<file path="config.mk">
export PLATFORM = ihp-sg13g2
export DESIGN_NAME = fetch_sequencer
export DESIGN_NICKNAME = d
export VERILOG_FILES = /design/src/rtl/fetch_sequencer_pkg.sv /design/src/rtl/fetch_skid_buf.sv /design/src/rtl/fetch_sequencer.sv
export SDC_FILE = /design/constraint.sdc
export NUM_CORES = 1
export LEC_CHECK = 0
export BUFFER_PORTS_ARGS = -buffer_cell sg13g2_buf_1
export CAP_MARGIN = 20
export CORE_MARGIN = 20
export CORE_UTILIZATION = 27
export DETAILED_ROUTE_END_ITERATION = 8
export HOLD_SLACK_MARGIN = 0.15
export SLEW_MARGIN = 20
export SYNTH_ARGS = -nofsm -noshare
export SYNTH_HDL_FRONTEND = slang
export SYNTH_SLANG_ARGS = --single-unit
</file>
<file path="constraint.sdc">
create_clock -name clk -period 3 [get_ports clk]
set_clock_uncertainty 0.15 [all_clocks]
set_input_delay 0.6 -clock clk [delete_from_list [all_inputs] [get_ports clk]]
set_output_delay 0.6 -clock clk [all_outputs]
set_load 0.005 [all_outputs]
</file>
<file path="src/rtl/fetch_sequencer_pkg.sv">
// fetch_sequencer_pkg: shared fetch-stage defaults and FSM state encoding
package fetch_sequencer_pkg;
  localparam int FETCH_ADDR_W = 8;
  localparam int FETCH_INSTR_W = 8;
  localparam logic [FETCH_ADDR_W-1:0] FETCH_RESET_VECTOR = 8'h00;
  typedef enum logic [2:0] {
    FETCH_BOOT   = 3'd0,
    FETCH_IDLE   = 3'd1,
    FETCH_REQ    = 3'd2,
    FETCH_DRAIN  = 3'd3,
    FETCH_HALTED = 3'd4
  } fetch_state_e;
endpackage

</file>
<file path="src/rtl/fetch_skid_buf.sv">
// fetch_skid_buf: one-entry holding register for a fetch that lands while decode stalls
module fetch_skid_buf #(
  parameter int W = 24
) (
  input  logic         clk,
  input  logic         rst_n,
  input  logic         load_i,
  input  logic         pop_i,
  input  logic         clear_i,
  input  logic [W-1:0] data_i,
  output logic         valid_o,
  output logic [W-1:0] data_o
);
  logic         valid_q;
  logic [W-1:0] data_q;
  // clear beats load beats pop
  always_ff @(posedge clk or negedge rst_n) begin
    if (!rst_n) begin
      valid_q <= 1'b0;
      data_q  <= '0;
    end else begin
      valid_q <= clear_i ? 1'b0 : load_i ? 1'b1 : pop_i ? 1'b0 : valid_q;
      if (load_i && !clear_i) data_q <= data_i;
    end
  end
  assign valid_o = valid_q;
  assign data_o  = data_q;
endmodule

</file>
<file path="src/rtl/fetch_sequencer.sv">
// fetch_sequencer: PC owner and instruction-fetch FSM feeding the IF/ID register
module fetch_sequencer
  import fetch_sequencer_pkg::*;
#(
  parameter int ADDR_W = FETCH_ADDR_W,
  parameter int INSTR_W = FETCH_INSTR_W,
  parameter logic [ADDR_W-1:0] RESET_VECTOR = FETCH_RESET_VECTOR
) (
  input  logic               clk,
  input  logic               rst_n,
  output logic [ADDR_W-1:0]  inc_pc_o,
  input  logic [ADDR_W-1:0]  inc_pc_i,
  output logic               imem_req,
  output logic [ADDR_W-1:0]  imem_addr,
  input  logic               imem_ack,
  input  logic [INSTR_W-1:0] imem_rdata,
  input  logic               stall,
  input  logic               redirect_valid,
  input  logic [ADDR_W-1:0]  redirect_target,
  input  logic               halt,
  input  logic               resume,
  output logic               if_valid,
  output logic [INSTR_W-1:0] if_instr,
  output logic [ADDR_W-1:0]  if_pc,
  output logic [ADDR_W-1:0]  if_pc_plus1,
  output logic [2:0]         fsm_state
);
  localparam int W = INSTR_W + 2 * ADDR_W;
  fetch_state_e      state_q, state_d;
  logic [ADDR_W-1:0] pc_q, pc_d, drain_addr_q, drain_addr_d;
  logic              halt_pend_q, halt_pend_d, if_valid_q, if_valid_d;
  logic [W-1:0]      if_q, if_d, fetched, skid_dout;
  logic              skid_valid, skid_load, skid_pop, skid_clr;
  assign fetched = {imem_rdata, pc_q, inc_pc_i};
  fetch_skid_buf #(.W(W)) u_skid (
    .clk     (clk),
    .rst_n   (rst_n),
    .load_i  (skid_load),
    .pop_i   (skid_pop),
    .clear_i (skid_clr),
    .data_i  (fetched),
    .valid_o (skid_valid),
    .data_o  (skid_dout)
  );
  // state, PC, drain address and IF/ID registers
  always_ff @(posedge clk or negedge rst_n) begin
    if (!rst_n) begin
      state_q      <= FETCH_BOOT;
      pc_q         <= RESET_VECTOR;
      drain_addr_q <= '0;
      halt_pend_q  <= 1'b0;
      if_valid_q   <= 1'b0;
      if_q         <= '0;
    end else begin
      state_q      <= state_d;
      pc_q         <= pc_d;
      drain_addr_q <= drain_addr_d;
      halt_pend_q  <= halt_pend_d;
      if_valid_q   <= if_valid_d;
      if_q         <= if_d;
    end
  end
  // next state; redirect beats halt beats stall, and a drained fetch never reaches IF/ID
  always_comb begin
    state_d      = state_q;
    pc_d         = pc_q;
    drain_addr_d = drain_addr_q;
    halt_pend_d  = halt_pend_q;
    if_d         = if_q;
    if_valid_d   = stall ? if_valid_q : 1'b0;
    skid_load    = 1'b0;
    skid_pop     = 1'b0;
    skid_clr     = 1'b0;
    imem_req     = 1'b0;
    case (state_q)
      FETCH_BOOT: state_d = stall ? FETCH_IDLE : FETCH_REQ;
      FETCH_REQ: begin
        imem_req = 1'b1;
        if (redirect_valid) begin
          pc_d         = redirect_target;
          if_valid_d   = 1'b0;
          skid_clr     = 1'b1;
          drain_addr_d = pc_q;
          state_d      = imem_ack ? FETCH_REQ : FETCH_DRAIN;
        end else if (halt) begin
          if_valid_d   = 1'b0;
          drain_addr_d = pc_q;
          halt_pend_d  = !imem_ack;
          state_d      = imem_ack ? FETCH_HALTED : FETCH_DRAIN;
        end else if (imem_ack) begin
          pc_d       = inc_pc_i;
          skid_load  = stall;
          state_d    = stall ? FETCH_IDLE : FETCH_REQ;
          if_d       = stall ? if_q : fetched;
          if_valid_d = stall ? if_valid_q : 1'b1;
        end
      end
      FETCH_IDLE: begin
        if (redirect_valid) begin
          pc_d       = redirect_target;
          if_valid_d = 1'b0;
          skid_clr   = 1'b1;
          state_d    = FETCH_REQ;
        end else if (halt) begin
          pc_d       = skid_valid ? skid_dout[2*ADDR_W-1:ADDR_W] : pc_q;
          if_valid_d = 1'b0;
          skid_clr   = 1'b1;
          state_d    = FETCH_HALTED;
        end else if (!stall) begin
          state_d    = FETCH_REQ;
          skid_pop   = skid_valid;
          if_d       = skid_valid ? skid_dout : if_q;
          if_valid_d = skid_valid;
        end
      end
      FETCH_DRAIN: begin
        imem_req    = 1'b1;
        pc_d        = redirect_valid ? redirect_target : pc_q;
        halt_pend_d = redirect_valid ? 1'b0 : (halt_pend_q | halt);
        if_valid_d  = 1'b0;
        if (imem_ack) begin
          state_d     = halt_pend_d ? FETCH_HALTED : FETCH_REQ;
          halt_pend_d = 1'b0;
        end
      end
      FETCH_HALTED: begin
        if_valid_d = 1'b0;
        pc_d       = redirect_valid ? redirect_target : pc_q;
        state_d    = (redirect_valid || resume) ? FETCH_REQ : FETCH_HALTED;
      end
      default: state_d = FETCH_BOOT;
    endcase
  end
  assign inc_pc_o    = pc_q;
  assign imem_addr   = (state_q == FETCH_DRAIN) ? drain_addr_q : pc_q;
  assign if_valid    = if_valid_q;
  assign if_instr    = if_q[W-1:2*ADDR_W];
  assign if_pc       = if_q[2*ADDR_W-1:ADDR_W];
  assign if_pc_plus1 = if_q[ADDR_W-1:0];
  assign fsm_state   = state_q;
endmodule

</file>
### After elaboration in Yosys (flattened, before gate mapping)

Cells that the tools add are included.

| operators by class | value |
|---|---|
| multiplexer cells | 63 |
| equal/unequal tests | 22 |
| bitwise operators | 1 |
| reduce and logical (&&, ||, !) cells | 17 |

Operators with widths:

| cell | count |
|---|---|
| 24-bit 2-to-1 mux | 8 |
| 8-bit 2-to-1 mux | 10 |
| 24-bit case mux with 2 select lines | 1 |
| 3-bit 2-to-1 mux | 10 |
| 1-bit 2-to-1 mux | 28 |
| 8-bit case mux with 3 select lines | 1 |
| 2-bit inequality test, second input constant | 9 |
| 3-bit case mux with 5 select lines | 1 |
| 3-bit inequality test, second input constant | 3 |
| 9-bit AND reduction | 1 |
| 4-bit inequality test, second input constant | 2 |
| 3-bit by 2-bit equality test with 1-bit output, second input constant | 2 |
| 3-bit AND reduction | 2 |
| 6-bit AND reduction | 1 |
| 2-bit nonzero test | 3 |
| 3-bit nonzero test | 2 |
| 5-bit inequality test, second input constant | 1 |
| 2-bit by 1-bit inequality test with 1-bit output, second input constant | 2 |
| 1-bit case mux with 2 select lines | 2 |
| 2-bit OR reduction | 2 |
| 3-bit by 1-bit equality test with 1-bit output, second input constant | 1 |
| 3-bit equality test, second input constant | 1 |
| 3-bit zero test | 1 |
| 3-bit by 2-bit inequality test with 1-bit output, second input constant | 1 |
| other kinds (7) | 8 |

| word-level totals | value |
|---|---|
| bits of input ports | 31 |
| output and inout bits | 45 |
| word-level logic and storage cells | 111 |
| register bits | 70 |

### Logic depth before layout (Yosys ltp)

Gate-level depths: netlist (run 1).

| depth | value |
|---|---|
| word-level depth | 7 |
| gate-level depth with buffers | 7 |
| gate-level depth less buffers | 5 |

### By module

A second synthesis (run 1) with hierarchy kept.

| second synthesis, totals | value |
|---|---|
| cell total of the unflattened synthesis | 313 |
| area total of the unflattened synthesis | 6642.1 um^2 |

By module, submodules not included:

| module | seq. area each (um^2) | area each (um^2) | times used | cells an instance |
|---|---|---|---|---|
| fetch_sequencer | 2204.5 | 4824.1 | 1 | 257 |
| fetch_skid_buf | 1224.7 | 1818.0 | 1 | 56 |

### Least setup slack after synthesis (run 1)

OpenSTA, ideal clock, no wires.

| timing path | value |
|---|---|
| path type | input-to-reg |
| from | input halt |
| to | register if_q[10] |
| setup slack | 1.342 ns |
| data arrival time | 1.386 ns |
| stages on the path | 6 |
| path buffers | 2 |
| library setup time | 0.122 ns |
| data required time | 2.728 ns |
| cells stage by stage | buf_8 > or2_2 > or3_1 > a21oi_2 > buf_8 > mux2_1 |

| between the ends | value |
|---|---|
| cells in the longest elaborated chain, start to end | 2 |
| elaborated cells on any way between the ends | 3 |
| those cells by class | eq/ne (2); reduce/logical (1) |

Ends and longest elaborated chain:

| item | RTL line | text |
|---|---|---|
| start, declared | fetch_sequencer.sv:20 | `input logic halt,` |
| 2-bit inequality test (no source line) | n/a |  |
| 9-bit AND reduction (no source line) (*) | n/a |  |
| end signal, assigned | fetch_sequencer.sv:60 | `if_q <= if_d;` |
| end, declared | fetch_sequencer.sv:32 | `logic [W-1:0] if_q, if_d, fetched, skid_dout;` |

Mark *: on every way between the ends. The rest lies on a longest branch, timed or not.
A chain may end at the register's enable or synchronous reset.

### Worst setup path after layout (run 1)

| timing path | value |
|---|---|
| from | register state_q[0] (netlist: fsm_state[0]) |
| to | output imem_addr[1] |

| between the ends | value |
|---|---|
| cells in the longest elaborated chain, start to end | 2 |

Ends and longest elaborated chain:

| item | RTL line | text |
|---|---|---|
| start, declared | fetch_sequencer.sv:29 | `fetch_state_e state_q, state_d;` |
| start signal, assigned | fetch_sequencer.sv:55 | `state_q <= state_d;` |
| 3-bit by 2-bit equality test with 1-bit output | fetch_sequencer.sv:135 | `assign imem_addr = (state_q == FETCH_DRAIN) ? drain_addr_q : pc_q;` |
| 8-bit 2-to-1 mux | fetch_sequencer.sv:135 |  |
| end, declared | fetch_sequencer.sv:14 | `output logic [ADDR_W-1:0] imem_addr,` |

No other way between the ends.

==> results of run 1 <==
## final timing paths
check                                  start  cells past startpoint            to  slack (ps)
worst max-delay path            fsm_state[0]                      5  imem_addr[1]         970
worst min-delay path                 if_q[8]                      1       if_q[8]         160
worst max register to register  fsm_state[2]                      6      if_q[18]        1200
worst min register to register       if_q[8]                      1       if_q[8]         160
max in group asynchronous              rst_n                      3  fsm_state[1]        1660
min in group asynchronous              rst_n                      1      if_q[13]         480
## per-stage QoR
stage	power [W]	setup WS (ps)
floorplan	0.00273	1340
global placement	0.00307	922
detailed placement	0.00310	888
CTS	0.00425	941
global route	0.00442	823
finish	0.00420	975
## state kept, by name, summed over array words and instances (netlist names)
signal          cells
if_q               24
drain_addr_q        8
halt_pend_q         1
if_valid            1
u_skid.valid_o      1
fsm_state           3
u_skid.data_o      24
inc_pc_o            8
## layout make-up
type	count	area, um^2
multi-input cells	205	2780
repair buffers	107	777
clock buffers	17	749
flip-flops and latches	70	3430
fillers	1505	15700
clock inverters	10	54.4
inverters	8	43.5
## synthesized netlist by cell type, types with 4 or more instances
| cell type | n |
|---|---|
| dfrbpq_1 | 70 |
| and2_1 | 5 |
| nor2_1 | 8 |
| inv_1 | 8 |
| nand3_1 | 19 |
| mux2_1 | 92 |
| mux2_2 | 4 |
| nand4_1 | 10 |
| buf_8 | 7 |
| a21oi_1 | 10 |
| buf_2 | 7 |
| nand2_1 | 12 |
| o21ai_1 | 22 |
| buf_1 | 5 |
## logic make-up (layout without fill, tap and decap cells)
| kind of cell | count (synthesis) | count (layout) | synth area share (%) |
|---|---|---|---|
| DFF | 70 | 70 | 52.3 |
| and+or+nand+nor | 72 | 72 | 10.3 |
| AOI/OAI and AO/OA | 37 | 37 | 5.39 |
| buffers and inverters | 30 | 142 | 5.37 |
| muxes | 96 | 96 | 26.7 |
## power groups by stage
stage | clock (W) | sequential [W] | combinational, W
5_1_grt | 0.00119 | 0.00207 | 0.00115
2_1_floorplan | 0 | 0.00198 | 0.000747
6_report | 0.00113 | 0.00202 | 0.00104
4_1_cts | 0.00115 | 0.00203 | 0.00106
3_3_place_gp | 0 | 0.00203 | 0.00104
3_5_place_dp | 0 | 0.00204 | 0.00106
## layer usage
layer   wire (um)  up-vias  share of wire [%]
Metal1          -     1371                  -
Metal2       7330     1207                 53
Metal3       6240       53                 45
Metal4        181        0                1.3
Metal5          0        -                  0
## critical path: stages, from the launching register on
cell	delay (ps)
dfrbpq_1	180
buf_1	160
nand3b_1	140
buf_1	240
mux2_1	190
buf_1	90
==> run_results.csv, run 1 <==
group,metric,value,unit
outcome,outcome,"finished, violations left",
outcome,violations,"fanout limit",
setup_path,arrival,1280,ps
yosys,ys_ff_latch,70,
placement,dp_cells,390,
floorplanning,tapCellCount,0,
finish,fin_area,7830,um^2
floorplanning,start_util,27.9,%
global_route,grt_util_metal3,8.18,%
floorplanning,dieArea,38400,um^2
yosys,avgSynthCellArea,21.5,um^2
timing,slew_violations,0,
global_route,antenna_found_initial,0,
yosys,yosys-top-cells-area,"dfrbpq_1 (52%), mux2_1 (25%), o21ai_1 (3.0%), nand3_1 (2.6%), buf_8 (2.5%)",
yosys,yosysWarnings,1,
timing,rsz0062_at_grt,"no",
job,max-cap-violations,0,
clocking,cts_buffers,17,
placement,placed_area,7030,um^2
yosys,syn_area,6560,um^2
finish,drive_gt1_share,6.24,%
clocking,clock_path_buffers,2,
clocking,cts_resized,0,
timing,hold_viol,0,
clocking,root_buffer,"buf_8",
power,power_frac_clock,27.0,%
setup_path,cp_max_fo,8,
drt,initialDrtViolationCount,165,
timing,max_freq,494,MHz
global_route,grt_util_all_layers,4.95,%
timing,relSlewSlack,81.8,%
clocking,cts_num_sinks,70,
yosys,synthFlopType,"dfrbpq_1",
floorplanning,core,23500,um^2
clocking,clk_pin_slew_worst_paths,30,ps
finish,fin_util,33.3,%
power,seq_power_share,48.2,%
global_route,first_global_vias,2845,
clocking,insertion_delay,290,ps
drt,num_vias,2631,
setup_path,criticalPathCategory,"flip-flop to primary output",
yosys,ys_types,31,
timing,period_share,67.5,%
finish,final_common_cell,"buf_1",
floorplanning,die_width,196,um
clocking,h-tree-depth,4,
setup_path,end_kind,"primary output",
placement,io_buffers,75,
power,p_leak,1030,nW
setup_path,cp-start-kind,"flip-flop",
global_route,gr-total-overflow,0,
global_route,grtUsagemetal4,0,%
global_route,grt_use_metal2,12.1,%
finish,final_cells,417,
power,switching_share,23.4,%
global_route,top_usage_layer,"Metal2",
timing,fin_tns_setup,0,ps
timing,setup_viol,0,
floorplanning,die-height,196,um
placement,finalWeightedCongestion,0.521,
placement,place_hpwl,11000,um
finish,final_cell_mix,"buf_1 (107), mux2_1 (92), dfrbpq_1 (70), o21ai_1 (22), nand3_1 (19)",
timing,layout_min_cycle_time,2030,ps
timing,holdWs,163,ps
drt,drc_errors,0,
drt,wl_per_cell,33.0,um
finish,syn_to_final_growth,19.4,%
power,powerDensity,536,nW/um^2
power,ir_worst_vdd,0.00383,V
power,switchingPower,0.000981,W
drt,totalWireLength,13700,um
setup_path,cp.required,2250,ps
yosys,synth_top_area_cell,"dfrbpq_1",
yosys,ys_seq_area_share,52.3,%
yosys,synth_top_area_share,52.3,%
floorplanning,io-pin-count,76,
drt,viasPerCell,6.31,
yosys,syn_nets,336,
global_route,grt_pass1_wl,20900,um
drt,final_antenna_net_count,0,
yosys,synth_cells,305,
floorplanning,fp-row-count,40,
power,combPwrFrac,24.7,%
clocking,cts_setup_buffers,0,
power,intPower,0.00321,W
worst_hold_path,min-delay-path-class,"flip-flop to flip-flop",
drt,dr.pass1.iters,6,
timing,drv_fanout,1,
clocking,cts_tree,"done",
clocking,holdBufCountCts,0,
timing,worst_slew_pin_slew,455,ps
finish,nets,440,
global_route,grt_max_degree,17,
finish,antenna_cells,0,
Note: power is estimated with default switching activity, not from simulation.
==> run 2, diff against run 1 <==
--- a/config.mk
+++ b/config.mk
@@ -5,6 +5,7 @@
 export SDC_FILE = /design/constraint.sdc
 export NUM_CORES = 1
 export LEC_CHECK = 0
+export ABC_AREA = 1
 export BUFFER_PORTS_ARGS = -buffer_cell sg13g2_buf_1
 export CAP_MARGIN = 20
 export CORE_MARGIN = 20
==> constraint.sdc (replaced) <==
create_clock -name clk -period 1.9 [get_ports clk]
set_clock_uncertainty 0.15 [all_clocks]
set_input_delay 0.38 -clock clk [delete_from_list [all_inputs] [get_ports clk]]
set_output_delay 0.38 -clock clk [all_outputs]
set_load 0.005 [all_outputs]
==> run 2 against run 1 <==
  * The run still ends with fanout limit unresolved
  * First-iteration DRC count up 10%
  * Synthesized cell count increased by 46%
  * Wire length rose by 6.0%
  * Cell area rose by 9.4%
  * Die area fell by 1.7%
  * Hold slack lost 21 ps
  * Cell count rose by 47%
  * Critical path depth up 4
  * Largest cell class unchanged
==> run_results.csv, run 2 <==
group,metric,value,unit
global_route,grt_pass1_wl,22100,um
timing,relSlewSlack,90.1,%
floorplanning,tapCellCount,0,
floorplanning,start_util,27.6,%
yosys,synth_top_area_share,53.4,%
power,power_frac_clock,26.3,%
worst_hold_path,hold_path.startpoint,"if_q[19]",
drt,num_vias,3315,
floorplanning,core,23200,um^2
clocking,root_buffer,"buf_8",
clocking,cts_buffers,17,
global_route,grt_util_all_layers,5.32,%
drt,viasPerCell,5.39,
setup_path,arrival,1790,ps
setup_path,cp.required,1920,ps
drt,drc_errors,0,
power,ir_worst_vdd,0.00797,V
power,seq_power_share,46.6,%
setup_path,reg2regPathDepth,9,
drt,dr.pass1.iters,4,
global_route,first_global_vias,3468,
timing,layout_min_cycle_time,1770,ps
power,switchingPower,0.00179,W
setup_path,r2r-end,"u_skid.data_o[18]",
yosys,yosys-top-cells-area,"dfrbpq_1 (53%), nand2_1 (17%), o21ai_1 (11%), inv_1 (3.6%), a21oi_1 (3.1%)",
setup_path,critPathMaxStageDelay,390,ps
setup_path,worst_path_dominant_cell_family,"buffers and inverters",
timing,setup_viol,0,
yosys,syn_area,6420,um^2
timing,rsz0062_at_grt,"no",
yosys,synth_top_area_cell,"dfrbpq_1",
finish,drive_gt1_share,7.15,%
yosys,synthTopCellsByCount,"nand2_1 (152), o21ai_1 (78), dfrbpq_1 (70), inv_1 (42), a21oi_1 (22)",
placement,finalWeightedCongestion,0.503,
setup_path,critical_path_cell_count,9,
global_route,gr-total-overflow,0,
power,combPwrFrac,27.1,%
yosys,syn_nets,476,
worst_hold_path,min-delay-path-class,"flip-flop to flip-flop",
floorplanning,die-height,194,um
finish,final_common_cell,"nand2_1",
yosys,ys_ff_latch,70,
setup_path,reg2reg_slack,130,ps
finish,antenna_cells,0,
timing,slew_violations,0,
worst_hold_path,min_path_cells,2,
yosys,yosysWarnings,1,
drt,totalWireLength,14600,um
finish,syn_to_final_growth,33.4,%
setup_path,r2r-start,"fsm_state[1]",
outcome,outcome,"finished, violations left",
timing,drv_fanout,1,
finish,fillers,1522,
power,powerDensity,796,nW/um^2
yosys,synth_cells,445,
timing,period_share,93.2,%
clocking,clk_pin_slew_worst_paths,30,ps
clocking,h-tree-depth,4,
clocking,clock_path_buffers,2,
floorplanning,die_width,194,um
job,max-cap-violations,0,
setup_path,cp_max_fo,8,
worst_hold_path,hold_end,"if_q[19]",
setup_path,slowest_stage,"dlygate4sd3_1",
finish,nets,638,
finish,final_cell_mix,"nand2_1 (151), buf_1 (120), o21ai_1 (78), dfrbpq_1 (70), inv_1 (52)",
floorplanning,io-pin-count,76,
global_route,grt_max_degree,17,
power,switching_share,26.2,%
global_route,antenna_found_initial,0,
yosys,ys_seq_area_share,53.4,%
floorplanning,fp-row-count,40,
yosys,avgSynthCellArea,14.4,um^2
drt,wl_per_cell,23.7,um
setup_path,cp-start-kind,"flip-flop",
drt,initialDrtViolationCount,182,
setup_path,worstPathCellList,"inv_2, nor2_2, nand2_2, nor2_1, nand2_2, buf_2, buf_2, o21ai_1, dlygate4sd3_1",
power,p_leak,965,nW
placement,place_hpwl,11600,um
setup_path,end_kind,"flip-flop",
clocking,cts_num_sinks,70,
timing,fin_tns_setup,0,ps
clocking,insertion_delay,300,ps
timing,max_freq,565,MHz
yosys,synthFlopType,"dfrbpq_1",
yosys,yosysMostFrequentCell,"nand2_1",
timing,worst_slew_pin_slew,248,ps
yosys,ys_types,22,
outcome,violations,"fanout limit",
power,intPower,0.00503,W
setup_path,criticalPathCategory,"flip-flop to flip-flop",
timing,hold_viol,0,
placement,placed_area,7120,um^2
finish,fin_area,8560,um^2
clocking,cts_tree,"done",
drt,final_antenna_net_count,0,
floorplanning,dieArea,37700,um^2
placement,io_buffers,75,
setup_path,path_buf_inv,4,
-- run 2: cell types whose count changed in the layout (fill, tap and decap cells not counted), moves of 8 or more --
cell and change:
nand2_2 +8, o21ai_1 +56, nand4_1 -9, nand2_1 +139
inv_1 +34, a21oi_1 +12, dlygate4sd3_1 +35, mux2_1 -92
buf_1 +13, nor2_1 +10
-- run 2: worst max-delay path by stage --
stage,slack [ps],endpoint,from
floorplan,550,if_q[12],halt
global placement,280,u_skid.data_o[7],redirect_valid
detailed placement,150,u_skid.data_o[14],redirect_valid
CTS,30,imem_addr[7],fsm_state[0]
global route,30,imem_addr[7],fsm_state[0]
finish,130,u_skid.data_o[18],fsm_state[1]
-- run 2: worst min-delay path: cells and delay by family, from the launching register on --
family,cells,cell delay [ps]
AO/OA/AOI/OAI,1,40
flip-flops,1,180
AND/OR/NAND/NOR,1,40
-- run 2: power by group through the flow --
stage               clock network (W)  logic (W)  registers (W)
finish                        0.00179    0.00185        0.00318
global route                  0.00189    0.00210        0.00324
CTS                           0.00182    0.00186        0.00319
detailed placement                  0    0.00159        0.00321
global placement                    0    0.00156        0.00320
floorplan                           0   0.000982        0.00314
-- run 2: logic make-up (layout without fill, tap and decap cells) --
family | count (synthesis) | in the layout | synth area share [%]
compound gates | 104 | 104 | 14.9
simple gates | 204 | 204 | 24.5
flops | 70 | 70 | 53.4
buf+inv | 67 | 237 | 7.24
-- run 2: routing by layer --
metal / vias to the layer above / wire [um] / track usage, %
Metal5: - / 0 / 0
Metal1: 1808 / - / -
Metal4: 0 / 210 / 0
Metal3: 45 / 6250 / 8.32
Metal2: 1462 / 8110 / 13.5
-- run 2: per-stage QoR --
stage               setup slack, ps  utilization (%)  power (W)  instances  hold slack [ps]
floorplan                       547                -    0.00412        445              118
global placement                278             30.7    0.00476        546              128
detailed placement              153             30.7    0.00480        546              131
CTS                            30.8             36.6    0.00687        608              150
global route                   25.2             36.9    0.00723        615              161
finish                          130             36.9    0.00681        615              142
-- run 2: layout make-up --
class                   count  area, um^2  area share (%)
inverters                  46         261            3.05
flip-flops and latches     70        3430            40.1
clock inverters            10        54.4           0.636
multi-input cells         308        2530            29.5
repair buffers            164        1540            18.0
clock buffers              17         749            8.75
-- run 2: repair_timing --
action / in CTS / in global routing
resized for setup: 0 / 2
setup buffers: 0 / 7
hold endpoints to repair: 28 / 0
setup endpoints to repair: 0 / 9
hold buffers: 35 / 0
==> run 3, diff against run 2 <==
--- a/config.mk
+++ b/config.mk
@@ -8,8 +8,9 @@
 export ABC_AREA = 1
 export BUFFER_PORTS_ARGS = -buffer_cell sg13g2_buf_1
 export CAP_MARGIN = 20
+export CORE_ASPECT_RATIO = 0.9
 export CORE_MARGIN = 20
-export CORE_UTILIZATION = 27
+export CORE_UTILIZATION = 25
 export DETAILED_ROUTE_END_ITERATION = 8
 export HOLD_SLACK_MARGIN = 0.15
 export SLEW_MARGIN = 20
==> run 3 against run 2 <==
  * The run still ends with fanout limit unresolved
  * Non-clock buffer count increased by 7
  * Combinational power increased by 6%
  * Fmax increased by 0.55%
  * Sequential share of layout area decreased by 0.61 points
  * Power increased by 1.9%
  * First-iteration DRC count decreased by 31%
  * Core utilization decreased by 1.9 points
  * Global-route usage decreased by 0.086 points
  * Register-to-register slack about the same
  * Flip-flop and latch count unchanged
==> run_results.csv, run 3 (synthesis results as in run 2) <==
group,metric,value,unit
outcome,outcome,"finished, violations left",
outcome,violations,"fanout limit",
setup_path,criticalPathCategory,"flip-flop to primary output",
drt,initialDrtViolationCount,126,
timing,slew_violations,0,
timing,worst_slew_pin_slew,268,ps
timing,drv_fanout,1,
placement,dpl_worst_slack,174,ps
finish,multiInputGateArea,2530,um^2
power,powerDensity,799,nW/um^2
worst_hold_path,min-delay-path-class,"flip-flop to flip-flop",
setup_path,path_common_cell,"buf_1",
timing,fin_tns_setup,0,ps
drt,wl_per_cell,24.6,um
timing,period_share,92.7,%
worst_hold_path,hold_end,"if_q[2]",
finish,final_cell_mix,"nand2_1 (151), buf_1 (121), o21ai_1 (78), dfrbpq_1 (70), inv_1 (52)",
timing,worst_slack,139,ps
placement,finalWeightedCongestion,0.515,
timing,layout_min_cycle_time,1760,ps
floorplanning,die_width,209,um
floorplanning,io-pin-count,76,
clocking,clk_pin_slew_worst_paths,30,ps
clocking,cts_buffers,17,
drt,dr.pass1.iters,4,
drt,drc_errors,0,
placement,placed_area,7190,um^2
timing,rsz0062_at_grt,"no",
timing,max_freq,568,MHz
floorplanning,dieArea,40100,um^2
worst_hold_path,min_path_cells,2,
drt,final_antenna_net_count,0,
finish,fillers,1668,
clocking,cts_tree,"done",
setup_path,r2r-end,"u_skid.data_o[21]",
setup_path,slowest_stage,"dfrbpq_1",
setup_path,worst_path_dominant_cell_family,"buffers and inverters",
floorplanning,fp-row-count,39,
setup_path,reg2regPathDepth,9,
setup_path,path_buf_inv,3,
floorplanning,tapCellCount,0,
global_route,grt_max_degree,17,
finish,fin_area,8690,um^2
floorplanning,die-height,192,um
finish,antenna_cells,0,
timing,relSlewSlack,89.3,%
setup_path,critPathMaxStageDelay,270,ps
finish,drive_gt1_share,7.23,%
setup_path,end_kind,"primary output",
clocking,insertion_delay,300,ps
power,p_leak,1050,nW
timing,setup_viol,0,
floorplanning,start_util,25.8,%
finish,syn_to_final_growth,35.5,%
clocking,cts_num_sinks,70,
clocking,h-tree-depth,4,
drt,num_vias,3412,
clocking,clock_path_buffers,2,
placement,io_buffers,75,
drt,viasPerCell,5.49,
setup_path,cp.required,1370,ps
power,ir_worst_vdd,0.0222,V
global_route,grt_util_all_layers,5.24,%
finish,nets,645,
setup_path,arrival,1230,ps
setup_path,cp-start-kind,"flip-flop",
setup_path,reg2reg_slack,140,ps
finish,final_common_cell,"nand2_1",
worst_hold_path,hold_path.startpoint,"if_q[2]",
job,max-cap-violations,0,
clocking,root_buffer,"buf_8",
global_route,first_global_vias,3540,
setup_path,cp_max_fo,8,
finish,seq_area,3430,um^2
floorplanning,core,24800,um^2
setup_path,worstPathCellList,"inv_2, nor2_2, buf_1, nand2_1, o21ai_1, buf_1",
drt,totalWireLength,15300,um
timing,hold_viol,0,
placement,place_hpwl,11800,um
setup_path,r2r-start,"fsm_state[1]",
global_route,grt_pass1_wl,23400,um
global_route,antenna_found_initial,0,
global_route,gr-total-overflow,0,
-- run 3: worst max-delay path by stage --
stage,startpoint,endpoint,slack [ps],cells past startpoint
2_1_floorplan,halt,if_q[12],550,10
3_3_place_gp,halt,if_q[19],260,11
3_5_place_dp,redirect_valid,if_q[16],170,11
4_1_cts,fsm_state[1],u_skid.data_o[21],40,9
5_1_grt,fsm_state[1],u_skid.data_o[21],30,9
6_report,fsm_state[0],imem_addr[7],140,6
-- run 3: repair_timing --
item | in CTS | in global routing
hold endpoints to repair | 34 | 1
gates resized for setup | 0 | 2
setup buffers | 0 | 3
setup endpoints to repair | 0 | 5
hold buffers | 40 | 1
-- run 3: metal layers --
layer,routed length (um),global-route usage [%],vias up
Metal5,10,0,-
Metal4,164,0,2
Metal3,7360,8.89,27
Metal2,7750,12.5,1554
Metal1,-,-,1829
-- run 3: final cells by class --
class | count | area share (%)
Sequential cell | 70 | 39.4
Multi-Input combinational cell | 308 | 29.1
Timing Repair Buffer | 171 | 19.2
Clock buffer | 17 | 8.62
Inverter | 46 | 3.01
Clock inverter | 10 | 0.626
-- run 3: per-stage QoR --
step	hold slack [ps]	utilization [%]	power [W]	std cells
finish	143	35.0	0.00694	622
global placement	129	28.9	0.00482	550
floorplan	118	-	0.00412	445
global route	162	35.0	0.00734	622
CTS	150	34.8	0.00699	618
detailed placement	130	29.0	0.00485	551
-- run 3: worst min-delay path: stages, from the launching register on --
cell	delay (ps)
dfrbpq_1	180
nand2_1	40
o21ai_1	40
-- run 3: power breakdown --
group | switching (W) | internal, W
combinational | 0.00107 | 0.000898
clock | 0.000529 | 0.00127
sequential | 0.000251 | 0.00292
total | 0.00185 | 0.00509
